File: src/rtl/demux_pkg.sv
// Shared definitions for the 1:2 stream demultiplexer.
// Select polarity matches the 2:1 mux: 1 routes to A, 0 routes to B.
package demux_pkg;

    typedef enum logic {
        SEL_B = 1'b0,
        SEL_A = 1'b1
    } port_sel_t;

endpackage : demux_pkg

File: src/rtl/demux_slot.sv
// One-entry output holding register with valid/ready flow control
// and a wrapping count of words delivered downstream.
module demux_slot #(
    parameter int SIZE  = 4,
    parameter int CNT_W = 8
) (
    input  logic             clk,
    input  logic             reset_n,
    input  logic             load,
    input  logic [SIZE-1:0]  load_data,
    input  logic             drain_ready,
    output logic [SIZE-1:0]  data,
    output logic             valid,
    output logic [CNT_W-1:0] count,
    output logic             can_accept
);

    logic [SIZE-1:0]  data_q,  data_d;
    logic             valid_q, valid_d;
    logic [CNT_W-1:0] count_q, count_d;
    logic             drain_s;

    assign drain_s    = valid_q && drain_ready;
    assign can_accept = !valid_q || drain_ready;

    // Next-state: a load wins over a drain so back-to-back words keep the slot full
    always_comb begin
        data_d  = data_q;
        valid_d = valid_q;
        count_d = count_q;
        if (load) begin
            data_d  = load_data;
            valid_d = 1'b1;
        end else if (drain_s) begin
            valid_d = 1'b0;
        end else begin
            valid_d = valid_q;
        end
        if (drain_s) begin
            count_d = count_q + CNT_W'(1);
        end else begin
            count_d = count_q;
        end
    end

    // Slot state registers; reset discards any held word
    always_ff @(posedge clk) begin
        if (!reset_n) begin
            data_q  <= {SIZE{1'b0}};
            valid_q <= 1'b0;
            count_q <= {CNT_W{1'b0}};
        end else begin
            data_q  <= data_d;
            valid_q <= valid_d;
            count_q <= count_d;
        end
    end

    assign data  = data_q;
    assign valid = valid_q;
    assign count = count_q;

endmodule : demux_slot

File: src/rtl/demux1to2_nbits_stream.sv
// Registered 1:2 stream demultiplexer: one producer feeding two consumers,
// each behind its own one-entry slot. No reordering or redirection of words.
module demux1to2_nbits_stream
    import demux_pkg::*;
#(
    parameter int SIZE  = 4,
    parameter int CNT_W = 8
) (
    input  logic             clk,
    input  logic             reset_n,
    input  logic [SIZE-1:0]  in_data,
    input  logic             in_sel,
    input  logic             in_valid,
    output logic             in_ready,
    output logic [SIZE-1:0]  a_data,
    output logic             a_valid,
    input  logic             a_ready,
    output logic [SIZE-1:0]  b_data,
    output logic             b_valid,
    input  logic             b_ready,
    output logic [CNT_W-1:0] a_count,
    output logic [CNT_W-1:0] b_count
);

    port_sel_t sel_s;
    logic      a_can_s, b_can_s;
    logic      in_ready_s;
    logic      load_a_s, load_b_s;

    assign sel_s = port_sel_t'(in_sel);

    // Ready follows only the selected slot, giving head-of-line blocking
    always_comb begin
        in_ready_s = 1'b0;
        load_a_s   = 1'b0;
        load_b_s   = 1'b0;
        case (sel_s)
            SEL_A: begin
                in_ready_s = a_can_s;
                load_a_s   = in_valid && a_can_s;
            end
            SEL_B: begin
                in_ready_s = b_can_s;
                load_b_s   = in_valid && b_can_s;
            end
            default: begin
                in_ready_s = 1'b0;
                load_a_s   = 1'b0;
                load_b_s   = 1'b0;
            end
        endcase
    end

    assign in_ready = in_ready_s;

    demux_slot #(
        .SIZE  (SIZE),
        .CNT_W (CNT_W)
    ) u_slot_a (
        .clk         (clk),
        .reset_n     (reset_n),
        .load        (load_a_s),
        .load_data   (in_data),
        .drain_ready (a_ready),
        .data        (a_data),
        .valid       (a_valid),
        .count       (a_count),
        .can_accept  (a_can_s)
    );

    demux_slot #(
        .SIZE  (SIZE),
        .CNT_W (CNT_W)
    ) u_slot_b (
        .clk         (clk),
        .reset_n     (reset_n),
        .load        (load_b_s),
        .load_data   (in_data),
        .drain_ready (b_ready),
        .data        (b_data),
        .valid       (b_valid),
        .count       (b_count),
        .can_accept  (b_can_s)
    );

endmodule : demux1to2_nbits_stream

File: config.mk
export PLATFORM = asap7
export DESIGN_NAME = demux1to2_nbits_stream
export DESIGN_NICKNAME = d
export VERILOG_FILES = /design/src/rtl/demux_pkg.sv /design/src/rtl/demux_slot.sv /design/src/rtl/demux1to2_nbits_stream.sv
export SDC_FILE = /design/constraint.sdc
export NUM_CORES = 1
export LEC_CHECK = 0
export ABC_AREA = 1
export CORE_UTILIZATION = 35
export CORNER = TC
export DETAILED_ROUTE_END_ITERATION = 8
export DONT_BUFFER_PORTS = 1
export PLACE_DENSITY = 0.55
export SLEW_MARGIN = 25
export SYNTH_ARGS = -nofsm -noshare
export SYNTH_HDL_FRONTEND = slang
export SYNTH_SLANG_ARGS = --single-unit
File: constraint.sdc
# times in ps, capacitances in fF
create_clock -name clk -period 380 [get_ports clk]
set_input_delay 19 -clock clk [delete_from_list [all_inputs] [get_ports clk]]
set_output_delay 19 -clock clk [all_outputs]
set_load 2 [all_outputs]
==> impl_metrics.csv, run 1 <==
group,metric,value,unit
power_and_ir_drop,power.density,5910,nW/µm²
synth,syn-cell-area,20.4,µm²
synth,synthesis.nets,166,
clocking,cts_tree,"built",
worst_setup_path,critical_path.endpoint_type,"flop",
synth,post-synth-top-area-cell,"DFFHQNx1_ASAP7_75t_R",
layout,final-instance-count-excl-fill,236,
timing,final_critical_path_setup_slack,150,ps
layout,nets,193,
worst_hold_path,hold_path_class,"input port to flop",
clocking,cts.path.max_buffers,2,
placement,dp_slack,166,ps
route,drt_drc,0,
timing,shortest_period_the_worst_path_allows,230,ps
route,vias,1298,
clocking,cts_root_buf,"BUFx2_ASAP7_75t_R",
floorplan,io_pins,37,
timing,setup_total_negative_slack,0,ps
route,wl,344,µm
timing,slew_viol_final,0,
placement,placement.io_buffers,0,
route,detailedRoute.firstIterationViolations,9,
layout,drive_gt1_frac,0.324,
placement,placedCellCount,206,
timing,setup_viol,0,
floorplan,coreArea,55.1,µm²
layout,num_antenna_cells,0,
worst_setup_path,critical_path_rt,426,ps
global_routing,grt_pass1_vias,1337,
floorplan,die_w,9.64,µm
layout,finalCoreUtilization,0.430,
route,route.detailed.vias_per_inst,5.50,
clocking,clock_latency,52,ps
global_routing,gr_usage_total,0.0502,
synth,synth-async-reset-ratio,0,
route,wl_per_cell,1.46,µm
floorplan,die_area,92.9,µm²
clocking,cts_inserted_buffers,3,
synth,netlist.area_leader.share,0.371,
layout,leading_cell_types_in_the_layout_fill_and_taps_excluded,"BUFx2_ASAP7_75t_R, INVx1_ASAP7_75t_R, DFFHQNx1_ASAP7_75t_R, AOI21x1_ASAP7_75t_R",
worst_setup_path,crit_type,"flop to flop",
power_and_ir_drop,leakage,17.9,nW
synth,synth_cell_type_count,24,
placement,gp_routability_congestion,0.495,
worst_setup_path,critical_path_peak_fanout,9,
worst_setup_path,crit_arrival,276,ps
route,dr.pass1.iters,2,
worst_setup_path,worst_setup_path_start_kind,"flop",
power_and_ir_drop,vdd_ir_drop_max,1.23,mV
floorplan,initial_utilization,0.370,
run,timing.max_cap.violations,0,
timing,timing.final.crit_share,0.605,
synth,synth_area_leaders,"DFFHQNx1_ASAP7_75t_R, AOI21x1_ASAP7_75t_R, OAI21x1_ASAP7_75t_R",
layout,synthToLayoutAreaGrowth,16.2,%
global_routing,global_route_wire_length_before_repair,583,µm
clocking,clock_tree.htree_level_count,1,
timing,measured_slew_at_the_worst_slew_check_pin,97.5,ps
timing,slew_headroom,0.695,
clocking,cts_post_setup_buffers_inserted,0,
floorplan,placementRows,27,
synth,netlist_instances,156,
synth,ys.warnings.count,1,
timing,max_freq,4.35,GHz
synth,synth-seq-area-share,0.371,
global_routing,globalRouteOverflowTotal,0,
global_routing,grt_start_max_net_pins,18,
timing,fin_skew,6.15,ps
timing,worst_hold_slack,1.99,ps
layout,layout.cells.most_common,"BUFx2_ASAP7_75t_R",
synth,post_synth.cell_area_avg,0.131,µm²
floorplan,die-height,9.64,µm
clocking,cts.sinks,26,
status,outcome,"finished clean",
clocking,clkTransAtPathRegs,47,ps
synth,ys_seq_elements,26,
placement,dp_hpwl,279,µm
timing,rsz0062_at_grt,"no",
route,postRouteAntennaNets,0,
timing,finalHoldViolations,0,
synth,dominantRegCellSynth,"DFFHQNx1_ASAP7_75t_R",
[layout make-up]
cell class	instances	area (µm²)
well taps	54	1.57
repair buffers	26	1.90
multi-input cells	91	10.7
fillers	282	31.4
clock inverters	1	0.0729
flip-flops and latches	26	7.58
clock buffers	3	0.219
inverters	35	1.68
[power breakdown]
part	leakage (nW)	internal (mW)	switching [mW]	total, mW
combinational	11.9	0.00823	0.0115	0.0198
sequential	5.75	0.0832	0.00249	0.0857
clock	0.281	0.00938	0.0252	0.0346
[per-layer routing]
| layer | GRT usage | wire length [µm] |
|---|---|---|
| M2 | 0.105 | 134 |
| M6 | 0 | 0 |
| M4 | 0.0258 | 35 |
| M5 | 0.0203 | 22 |
| M7 | 0 | 0 |
| M3 | 0.0953 | 152 |
[path summary, 6_finish.rpt]
path | endpoint | slack [ps] | depth (start not counted) | startpoint
worst max-delay path | u_slot_a.data[2] | 150 | 6 | u_slot_a.valid
worst min-delay path | u_slot_b.data[0] | 2 | 3 | in_data[0]
worst max register to register | u_slot_a.data[2] | 150 | 6 | u_slot_a.valid
worst min register to register | u_slot_a.count[6] | 53 | 1 | u_slot_a.count[6]
[timing repair]
action / CTS / global route
hold buffers: 23 / 3
hold endpoints to repair: 26 / 3
resized for setup: 0 / 0
[worst max-delay path, stage by stage, from the launching register on]
cell and delay (ps):
DFFHQNx1_ASAP7_75t_R 75, NOR2x1_ASAP7_75t_R 20, OR3x1_ASAP7_75t_R 52, OAI21x1_ASAP7_75t_R 19
BUFx2_ASAP7_75t_R 25, AOI21x1_ASAP7_75t_R 11, BUFx2_ASAP7_75t_R 21
[flip-flops by register name, summed over array words and instances (netlist names)]
name,count
u_slot_a.count,8
u_slot_a.data,4
u_slot_b.count,8
u_slot_b.valid,1
u_slot_b.data,4
u_slot_a.valid,1
[synth_stat cells (2+ instances only)]
cell                   n
AND2x2_ASAP7_75t_R     2
AND3x1_ASAP7_75t_R     6
AO21x1_ASAP7_75t_R     6
AOI21x1_ASAP7_75t_R   15
BUFx6f_ASAP7_75t_R     2
DFFHQNx1_ASAP7_75t_R  26
INVx1_ASAP7_75t_R     27
INVx2_ASAP7_75t_R      6
INVx3_ASAP7_75t_R      2
NAND2x1_ASAP7_75t_R   10
NAND2x2_ASAP7_75t_R    2
NAND3x2_ASAP7_75t_R    3
NOR2x1_ASAP7_75t_R    11
NOR2x2_ASAP7_75t_R     7
NOR3x1_ASAP7_75t_R     5
OA21x2_ASAP7_75t_R     6
OAI21x1_ASAP7_75t_R   11
OR3x1_ASAP7_75t_R      3
[cell families after synthesis]
kind of cell	after synthesis	synth area share
AND/OR/NAND/NOR	51	0.301
flip-flops	26	0.371
AO/OA/AOI/OAI	40	0.223
buffers and inverters	39	0.104
[through the flow]
stage / power [mW] / cell area, µm²
floorplan: 0.103 / 20.4
detailed placement: 0.102 / 21.5
CTS: 0.141 / 23.5
finish: 0.140 / 23.7
global placement: 0.102 / 21.5
global route: 0.144 / 23.7
No activity file was read; power rests on OpenSTA's default activity.
==> run 2: changes to the inputs <==
==> constraint.sdc (replaced) <==
# times in ps, capacitances in fF
create_clock -name clk -period 230 [get_ports clk]
set_input_delay 11.5 -clock clk [delete_from_list [all_inputs] [get_ports clk]]
set_output_delay 11.5 -clock clk [all_outputs]
set_load 2 [all_outputs]
==> run 2 against run 1 <==
  * Wire length is 4.9% higher
  * Fmax grew 4.6%
  * Clock power increased by 81%
  * Largest power group unchanged
==> impl_metrics.csv, run 2 (synthesis results as in run 1) <==
group,metric,value,unit
status,outcome,"finished clean",
layout,fill_cells,304,
layout,multi_input_comb_area,10.7,µm²
route,vias,1362,
route,route.detailed.vias_per_inst,5.56,
global_routing,gr_usage_total,0.0508,
global_routing,grt_pass1_vias,1373,
timing,shortest_period_the_worst_path_allows,220,ps
worst_setup_path,crit_chain,"NOR2x1 -> OR3x1 -> BUFx3 -> OAI21x1 -> BUFx2 -> AOI21x1 -> BUFx2",
clocking,cts.path.max_buffers,2,
timing,slew_headroom,0.695,
layout,nets,202,
worst_setup_path,cp.buffers_inverters,3,
power_and_ir_drop,p_int,0.174,mW
clocking,clkTransAtPathRegs,46,ps
floorplan,placementRows,27,
layout,register_area,7.58,µm²
layout,leading_cell_types_in_the_layout_fill_and_taps_excluded,"BUFx2_ASAP7_75t_R, INVx1_ASAP7_75t_R, DFFHQNx1_ASAP7_75t_R, AOI21x1_ASAP7_75t_R",
worst_setup_path,stage_delay_of_the_slowest_cell_on_the_critical_path,75,ps
floorplan,coreArea,55.1,µm²
worst_setup_path,most_frequent_cell_on_critical_path,"BUFx2_ASAP7_75t_R",
clocking,cts_inserted_buffers,3,
route,m4_length,35,µm
timing,slew_viol_final,0,
timing,max_freq,4.55,GHz
worst_setup_path,path_delay_family,"flip-flops",
clocking,cts_post_setup_buffers_inserted,0,
clocking,clock_latency,51,ps
worst_hold_path,hold_path_class,"input port to flop",
layout,synthToLayoutAreaGrowth,19.9,%
layout,drive_gt1_frac,0.356,
worst_setup_path,critical_path_peak_fanout,8,
layout,num_antenna_cells,0,
timing,measured_slew_at_the_worst_slew_check_pin,97.7,ps
floorplan,initial_utilization,0.370,
worst_setup_path,worst_setup_path_start_kind,"flop",
global_routing,global_route_wire_length_before_repair,575,µm
placement,placement.io_buffers,0,
route,detailedRoute.firstIterationViolations,8,
global_routing,grt_start_max_net_pins,18,
layout,layout.cells.most_common,"BUFx2_ASAP7_75t_R",
run,timing.max_cap.violations,0,
floorplan,die-height,9.64,µm
worst_setup_path,crit_arrival,279,ps
floorplan,die_w,9.64,µm
route,dr.pass1.iters,3,
worst_setup_path,critical_path.endpoint_type,"flop",
global_routing,globalRouteOverflowTotal,0,
worst_setup_path,crit_type,"flop to flop",
route,postRouteAntennaNets,0,
power_and_ir_drop,leakage,18.9,nW
timing,timing.final.crit_share,0.956,
clocking,cts.sinks,26,
timing,setup_viol,0,
timing,fin_skew,4.85,ps
power_and_ir_drop,seq_power_share,0.591,
timing,setup_total_negative_slack,0,ps
power_and_ir_drop,p_clk_frac,0.262,
clocking,cts_root_buf,"BUFx2_ASAP7_75t_R",
clocking,cts_tree,"built",
floorplan,die_area,92.9,µm²
placement,gp_routability_congestion,0.490,
route,wl_per_cell,1.47,µm
placement,dp_hpwl,278,µm
power_and_ir_drop,comb_power_share,0.148,
timing,finalHoldViolations,0,
power_and_ir_drop,power.density,9790,nW/µm²
clocking,clock_tree.htree_level_count,1,
power_and_ir_drop,vdd_ir_drop_max,2.44,mV
route,top_layer,"M5",
power_and_ir_drop,switching_power,0.0651,mW
floorplan,io_pins,37,
route,wl,361,µm
worst_setup_path,cpMaxStageDelayCell,"DFFHQNx1_ASAP7_75t_R",
timing,rsz0062_at_grt,"no",
route,m3_length,168,µm
power_and_ir_drop,power.share.switching,0.272,
route,wl_m2,134,µm
worst_setup_path,critical_path_rt,289,ps
route,drt_drc,0,
layout,finalCoreUtilization,0.444,
[run 2: cell count changes in the layout (fill, tap and decap cells not counted)]
| cell | delta |
|---|---|
| BUFx4f_ASAP7_75t_R | +1 |
| INVx3_ASAP7_75t_R | -1 |
| BUFx2_ASAP7_75t_R | +6 |
| BUFx3_ASAP7_75t_R | +3 |
[run 2: power by group through the flow]
stage	registers [mW]	logic (mW)	clock network, mW
6_report	0.141	0.0353	0.0627
5_1_grt	0.142	0.0371	0.0673
4_1_cts	0.141	0.0353	0.0640
3_5_place_dp	0.148	0.0225	0
3_3_place_gp	0.147	0.0222	0
2_1_floorplan	0.147	0.0233	0
[run 2: final timing paths]
kind / from / cells after the start / endpoint / slack [ps]
setup / recovery: u_slot_a.valid / 7 / u_slot_a.data[2] / 10
hold / removal: reset_n / 3 / u_slot_a.count[6] / 3
setup reg to reg: u_slot_a.valid / 7 / u_slot_a.data[2] / 10
hold reg to reg: u_slot_a.count[6] / 1 / u_slot_a.count[6] / 52
[run 2: through the flow]
stage	power, mW	hold slack (ps)	cell area (µm²)	setup WS (ps)	std cells
finish	0.239	2.79	24.5	10.2	245
global route	0.246	2.36	24.5	5.54	245
CTS	0.241	1.26	24.4	12.0	244
detailed placement	0.170	15.8	21.8	14.9	209
global placement	0.170	15.0	21.8	20.4	209
floorplan	0.171	17.6	20.4	30.7	156
[run 2: worst min-delay path, stage by stage]
cell,delay (ps)
BUFx2_ASAP7_75t_R,38
OAI21x1_ASAP7_75t_R,15
AOI21x1_ASAP7_75t_R,9
[run 2: cell type report]
class | count | share of cell area
Timing Repair Buffer | 35 | 0.106
Inverter | 35 | 0.0685
Sequential cell | 26 | 0.310
Clock buffer | 4 | 0.0137
Tap cell | 54 | 0.0644
Multi-Input combinational cell | 91 | 0.437
[run 2: per-layer routing]
| layer | vias to the layer above | GRT usage |
|---|---|---|
| M7 | - | 0 |
| M6 | 0 | 0 |
| M5 | 0 | 0.0241 |
| M4 | 23 | 0.0245 |
| M3 | 60 | 0.100 |
| M2 | 722 | 0.100 |
| M1 | 557 | - |
[run 2: timing repair]
item / 4_1_cts / 5_1_grt
hold buffers: 31 / 1
resized for setup: 0 / 0
endpoints found under the hold margin: 26 / 1
==> run 3: changes to the inputs <==
--- a/config.mk
+++ b/config.mk
@@ -14,4 +14,6 @@
 export SLEW_MARGIN = 25
 export SYNTH_ARGS = -nofsm -noshare
 export SYNTH_HDL_FRONTEND = slang
+export SYNTH_HIERARCHICAL = 1
+export SYNTH_MINIMUM_KEEP_SIZE = 0
 export SYNTH_SLANG_ARGS = --single-unit
==> run 3 against run 2 <==
  * Fmax decreased by 2.1%
  * Sequential power about the same
  * Global-route usage up 0.47 points
  * Critical path depth stayed put
  * Clock power decreased by 13%
  * Via count up 12%
  * Final cell count increased by 11%
  * First-iteration DRC count is 50% higher
  * Clock skew decreased by 0.78 ps
  * Die area grew 5.9%
  * Largest cell class unchanged
  * Highest routed layer unchanged
==> impl_metrics.csv, run 3 <==
group,metric,value,unit
status,outcome,"finished clean",
worst_setup_path,critical_path.endpoint_type,"flop",
floorplan,placementRows,29,
layout,synthToLayoutAreaGrowth,19.4,%
worst_setup_path,r2r_setup_slack,6,ps
worst_setup_path,crit_type,"flop to flop",
power_and_ir_drop,seq_power_share,0.606,
timing,shortest_period_the_worst_path_allows,224,ps
synth,synth_cell_type_count,19,
timing,slew_viol_final,0,
power_and_ir_drop,vdd_ir_drop_max,2.65,mV
floorplan,die_area,98.3,µm²
worst_setup_path,path_depth,7,
layout,drive_gt1_frac,0.394,
clocking,cts.path.max_buffers,2,
synth,dominantRegCellSynth,"DFFHQNx1_ASAP7_75t_R",
placement,placement.io_buffers,0,
global_routing,grt_pass1_vias,1562,
synth,synth-seq-area-share,0.346,
synth,list_of_most_frequent_post_synthesis_cells,"INVx1_ASAP7_75t_R, DFFHQNx1_ASAP7_75t_R, NAND2x1_ASAP7_75t_R",
route,dr.pass1.iters,2,
synth,netlist_instances,178,
worst_setup_path,cp.buffers_inverters,3,
placement,gp_routability_congestion,0.545,
synth,synth-async-reset-ratio,0,
clocking,cts_root_buf,"BUFx2_ASAP7_75t_R",
layout,layout.cells.most_common,"BUFx2_ASAP7_75t_R",
clocking,cts_tree,"built",
clocking,clock_latency,51,ps
worst_setup_path,path_delay_family,"flip-flops",
timing,setup_viol,0,
route,wl,429,µm
worst_hold_path,hold_start,"b_ready",
worst_setup_path,stage_delay_of_the_slowest_cell_on_the_critical_path,67,ps
power_and_ir_drop,power.density,8810,nW/µm²
synth,synthMostInstantiatedCell,"INVx1_ASAP7_75t_R",
floorplan,initial_utilization,0.355,
route,wl_per_cell,1.58,µm
route,m3_length,205,µm
power_and_ir_drop,leakage,21.7,nW
global_routing,grt_start_max_net_pins,17,
timing,rsz0062_at_grt,"no",
worst_setup_path,critical_path_rt,272,ps
global_routing,gr_usage_total,0.0555,
route,drt_drc,0,
worst_setup_path,crit_start,"u_slot_a/valid",
timing,slew_headroom,0.760,
global_routing,globalRouteOverflowTotal,0,
synth,synthesis.nets,188,
timing,timing.final.crit_share,0.976,
layout,finalCoreUtilization,0.424,
power_and_ir_drop,post_layout_power,0.231,mW
worst_setup_path,worst_setup_path_endpoint,"u_slot_a/data[1]",
worst_setup_path,reg2regPathDepth,7,
worst_setup_path,cpMaxStageDelayCell,"DFFHQNx1_ASAP7_75t_R",
power_and_ir_drop,switching_power,0.0637,mW
timing,setup_total_negative_slack,0,ps
route,vias,1523,
clocking,cts.sinks,26,
synth,synth_area_leaders,"DFFHQNx1_ASAP7_75t_R, NAND2x1_ASAP7_75t_R, AOI21x1_ASAP7_75t_R",
timing,finalHoldViolations,0,
route,detailedRoute.firstIterationViolations,12,
synth,syn-cell-area,21.9,µm²
clocking,cts_inserted_buffers,3,
worst_setup_path,crit_arrival,266,ps
timing,worst_hold_slack,1.56,ps
floorplan,coreArea,61.7,µm²
global_routing,global_route_wire_length_before_repair,707,µm
floorplan,die-height,9.92,µm
power_and_ir_drop,power.share.switching,0.276,
route,route.detailed.vias_per_inst,5.62,
run,timing.max_cap.violations,0,
timing,measured_slew_at_the_worst_slew_check_pin,76.8,ps
worst_setup_path,crit_chain,"INVx4 -> NAND2x1 -> NAND2x2 -> NOR2x2 -> INVx1 -> OA21x2 -> BUFx2",
timing,fin_skew,4.06,ps
worst_hold_path,hold_path_class,"input port to flop",
synth,ys.warnings.count,34,
power_and_ir_drop,comb_power_share,0.158,
route,m4_length,37,µm
layout,num_antenna_cells,0,
worst_setup_path,critical_path_peak_fanout,5,
layout,leading_cell_types_in_the_layout_fill_and_taps_excluded,"BUFx2_ASAP7_75t_R, INVx1_ASAP7_75t_R, DFFHQNx1_ASAP7_75t_R, NAND2x1_ASAP7_75t_R",
floorplan,io_pins,37,
power_and_ir_drop,p_clk_frac,0.236,
clocking,clkTransAtPathRegs,45,ps
timing,max_freq,4.45,GHz
synth,post_synth.cell_area_avg,0.123,µm²
route,wl_m2,172,µm
power_and_ir_drop,p_int,0.167,mW
floorplan,die_w,9.92,µm
worst_setup_path,worst_setup_path_start_kind,"flop",
synth,post-synth-top-area-cell,"DFFHQNx1_ASAP7_75t_R",
route,postRouteAntennaNets,0,
layout,nets,225,
worst_setup_path,crit-reg2reg-launch,"u_slot_a/valid",
synth,ys_seq_elements,26,
clocking,clock_tree.htree_level_count,1,
synth,netlist.area_leader.share,0.346,
placement,dp_hpwl,319,µm
worst_setup_path,crit-reg2reg-capture,"u_slot_a/data[1]",
## run 3: cell count changes after synthesis, sizes merged, moves of 2 or more
cell / delta
NAND3: -2
XOR2: +4
OA21: +10
AO21: -2
OAI21: -5
AND2: +2
NAND2: +17
INV: +2
NOR3: +2
OR3: -3
## run 3: power groups by stage
| stage | registers, mW | clock network, mW | logic [mW] |
|---|---|---|---|
| CTS | 0.140 | 0.0552 | 0.0365 |
| detailed placement | 0.146 | 0 | 0.0252 |
| floorplan | 0.146 | 0 | 0.0241 |
| finish | 0.140 | 0.0544 | 0.0365 |
| global route | 0.140 | 0.0585 | 0.0382 |
| global placement | 0.146 | 0 | 0.0249 |
## run 3: per-layer routing
layer | global-route usage | part of all wire | up-vias
M3 | 0.116 | 0.48 | 63
M6 | 0 | 0 | 0
M7 | 0 | 0 | -
M1 | - | - | 620
M5 | 0.0129 | 0.030 | 0
M2 | 0.113 | 0.40 | 820
M4 | 0.0281 | 0.086 | 20
## run 3: worst reg2reg max path, stage by stage (launching register included)
cell and delay (ps):
DFFHQNx1_ASAP7_75t_R 67, INVx4_ASAP7_75t_R 18, NAND2x1_ASAP7_75t_R 20, NAND2x2_ASAP7_75t_R 23, NOR2x2_ASAP7_75t_R 18, INVx1_ASAP7_75t_R 24, OA21x2_ASAP7_75t_R 29, BUFx2_ASAP7_75t_R 17
## run 3: stage by stage
| step | std cells | area [µm²] | worst slack, ps |
|---|---|---|---|
| floorplan | 178 | 21.9 | 30.7 |
| global placement | 234 | 23.5 | 26.3 |
| detailed placement | 234 | 23.5 | 25.5 |
| CTS | 271 | 26.2 | 5.70 |
| global route | 271 | 26.2 | 1.90 |
| finish | 271 | 26.2 | 5.50 |
## run 3: timing repair
| item | in CTS | in global routing |
|---|---|---|
| setup buffers | 0 | 0 |
| endpoints found under the hold margin | 26 | 0 |
| gates resized for setup | 0 | 1 |
| endpoints found under the setup margin | 0 | 2 |
| hold buffers | 34 | 0 |
## run 3: worst min-delay path by stage
stage                        end  slack, ps  cells after the start
6_report       u_slot_b/count[0]          2                      4
5_1_grt        u_slot_b/count[0]          2                      4
4_1_cts        u_slot_b/count[0]          2                      4
3_5_place_dp   u_slot_a/count[2]         16                      1
3_3_place_gp   u_slot_a/count[2]         16                      1
2_1_floorplan   u_slot_a/data[0]         22                      1
## run 3: cell type report
class,count,area (µm²)
clock buffers,3,0.219
inverters,37,1.81
well taps,58,1.69
multi-input cells,111,12.2
fillers,303,35.5
repair buffers,36,2.65
flip-flops and latches,26,7.58
## run 3: cell families (layout without fill, tap and decap cells)
group	count (synthesis)	in the layout	synth area share
compound gates	42	42	0.207
simple gates	65	65	0.321
buf+inv	41	76	0.0964
xor+xnor	4	4	0.0293
flops	26	26	0.346
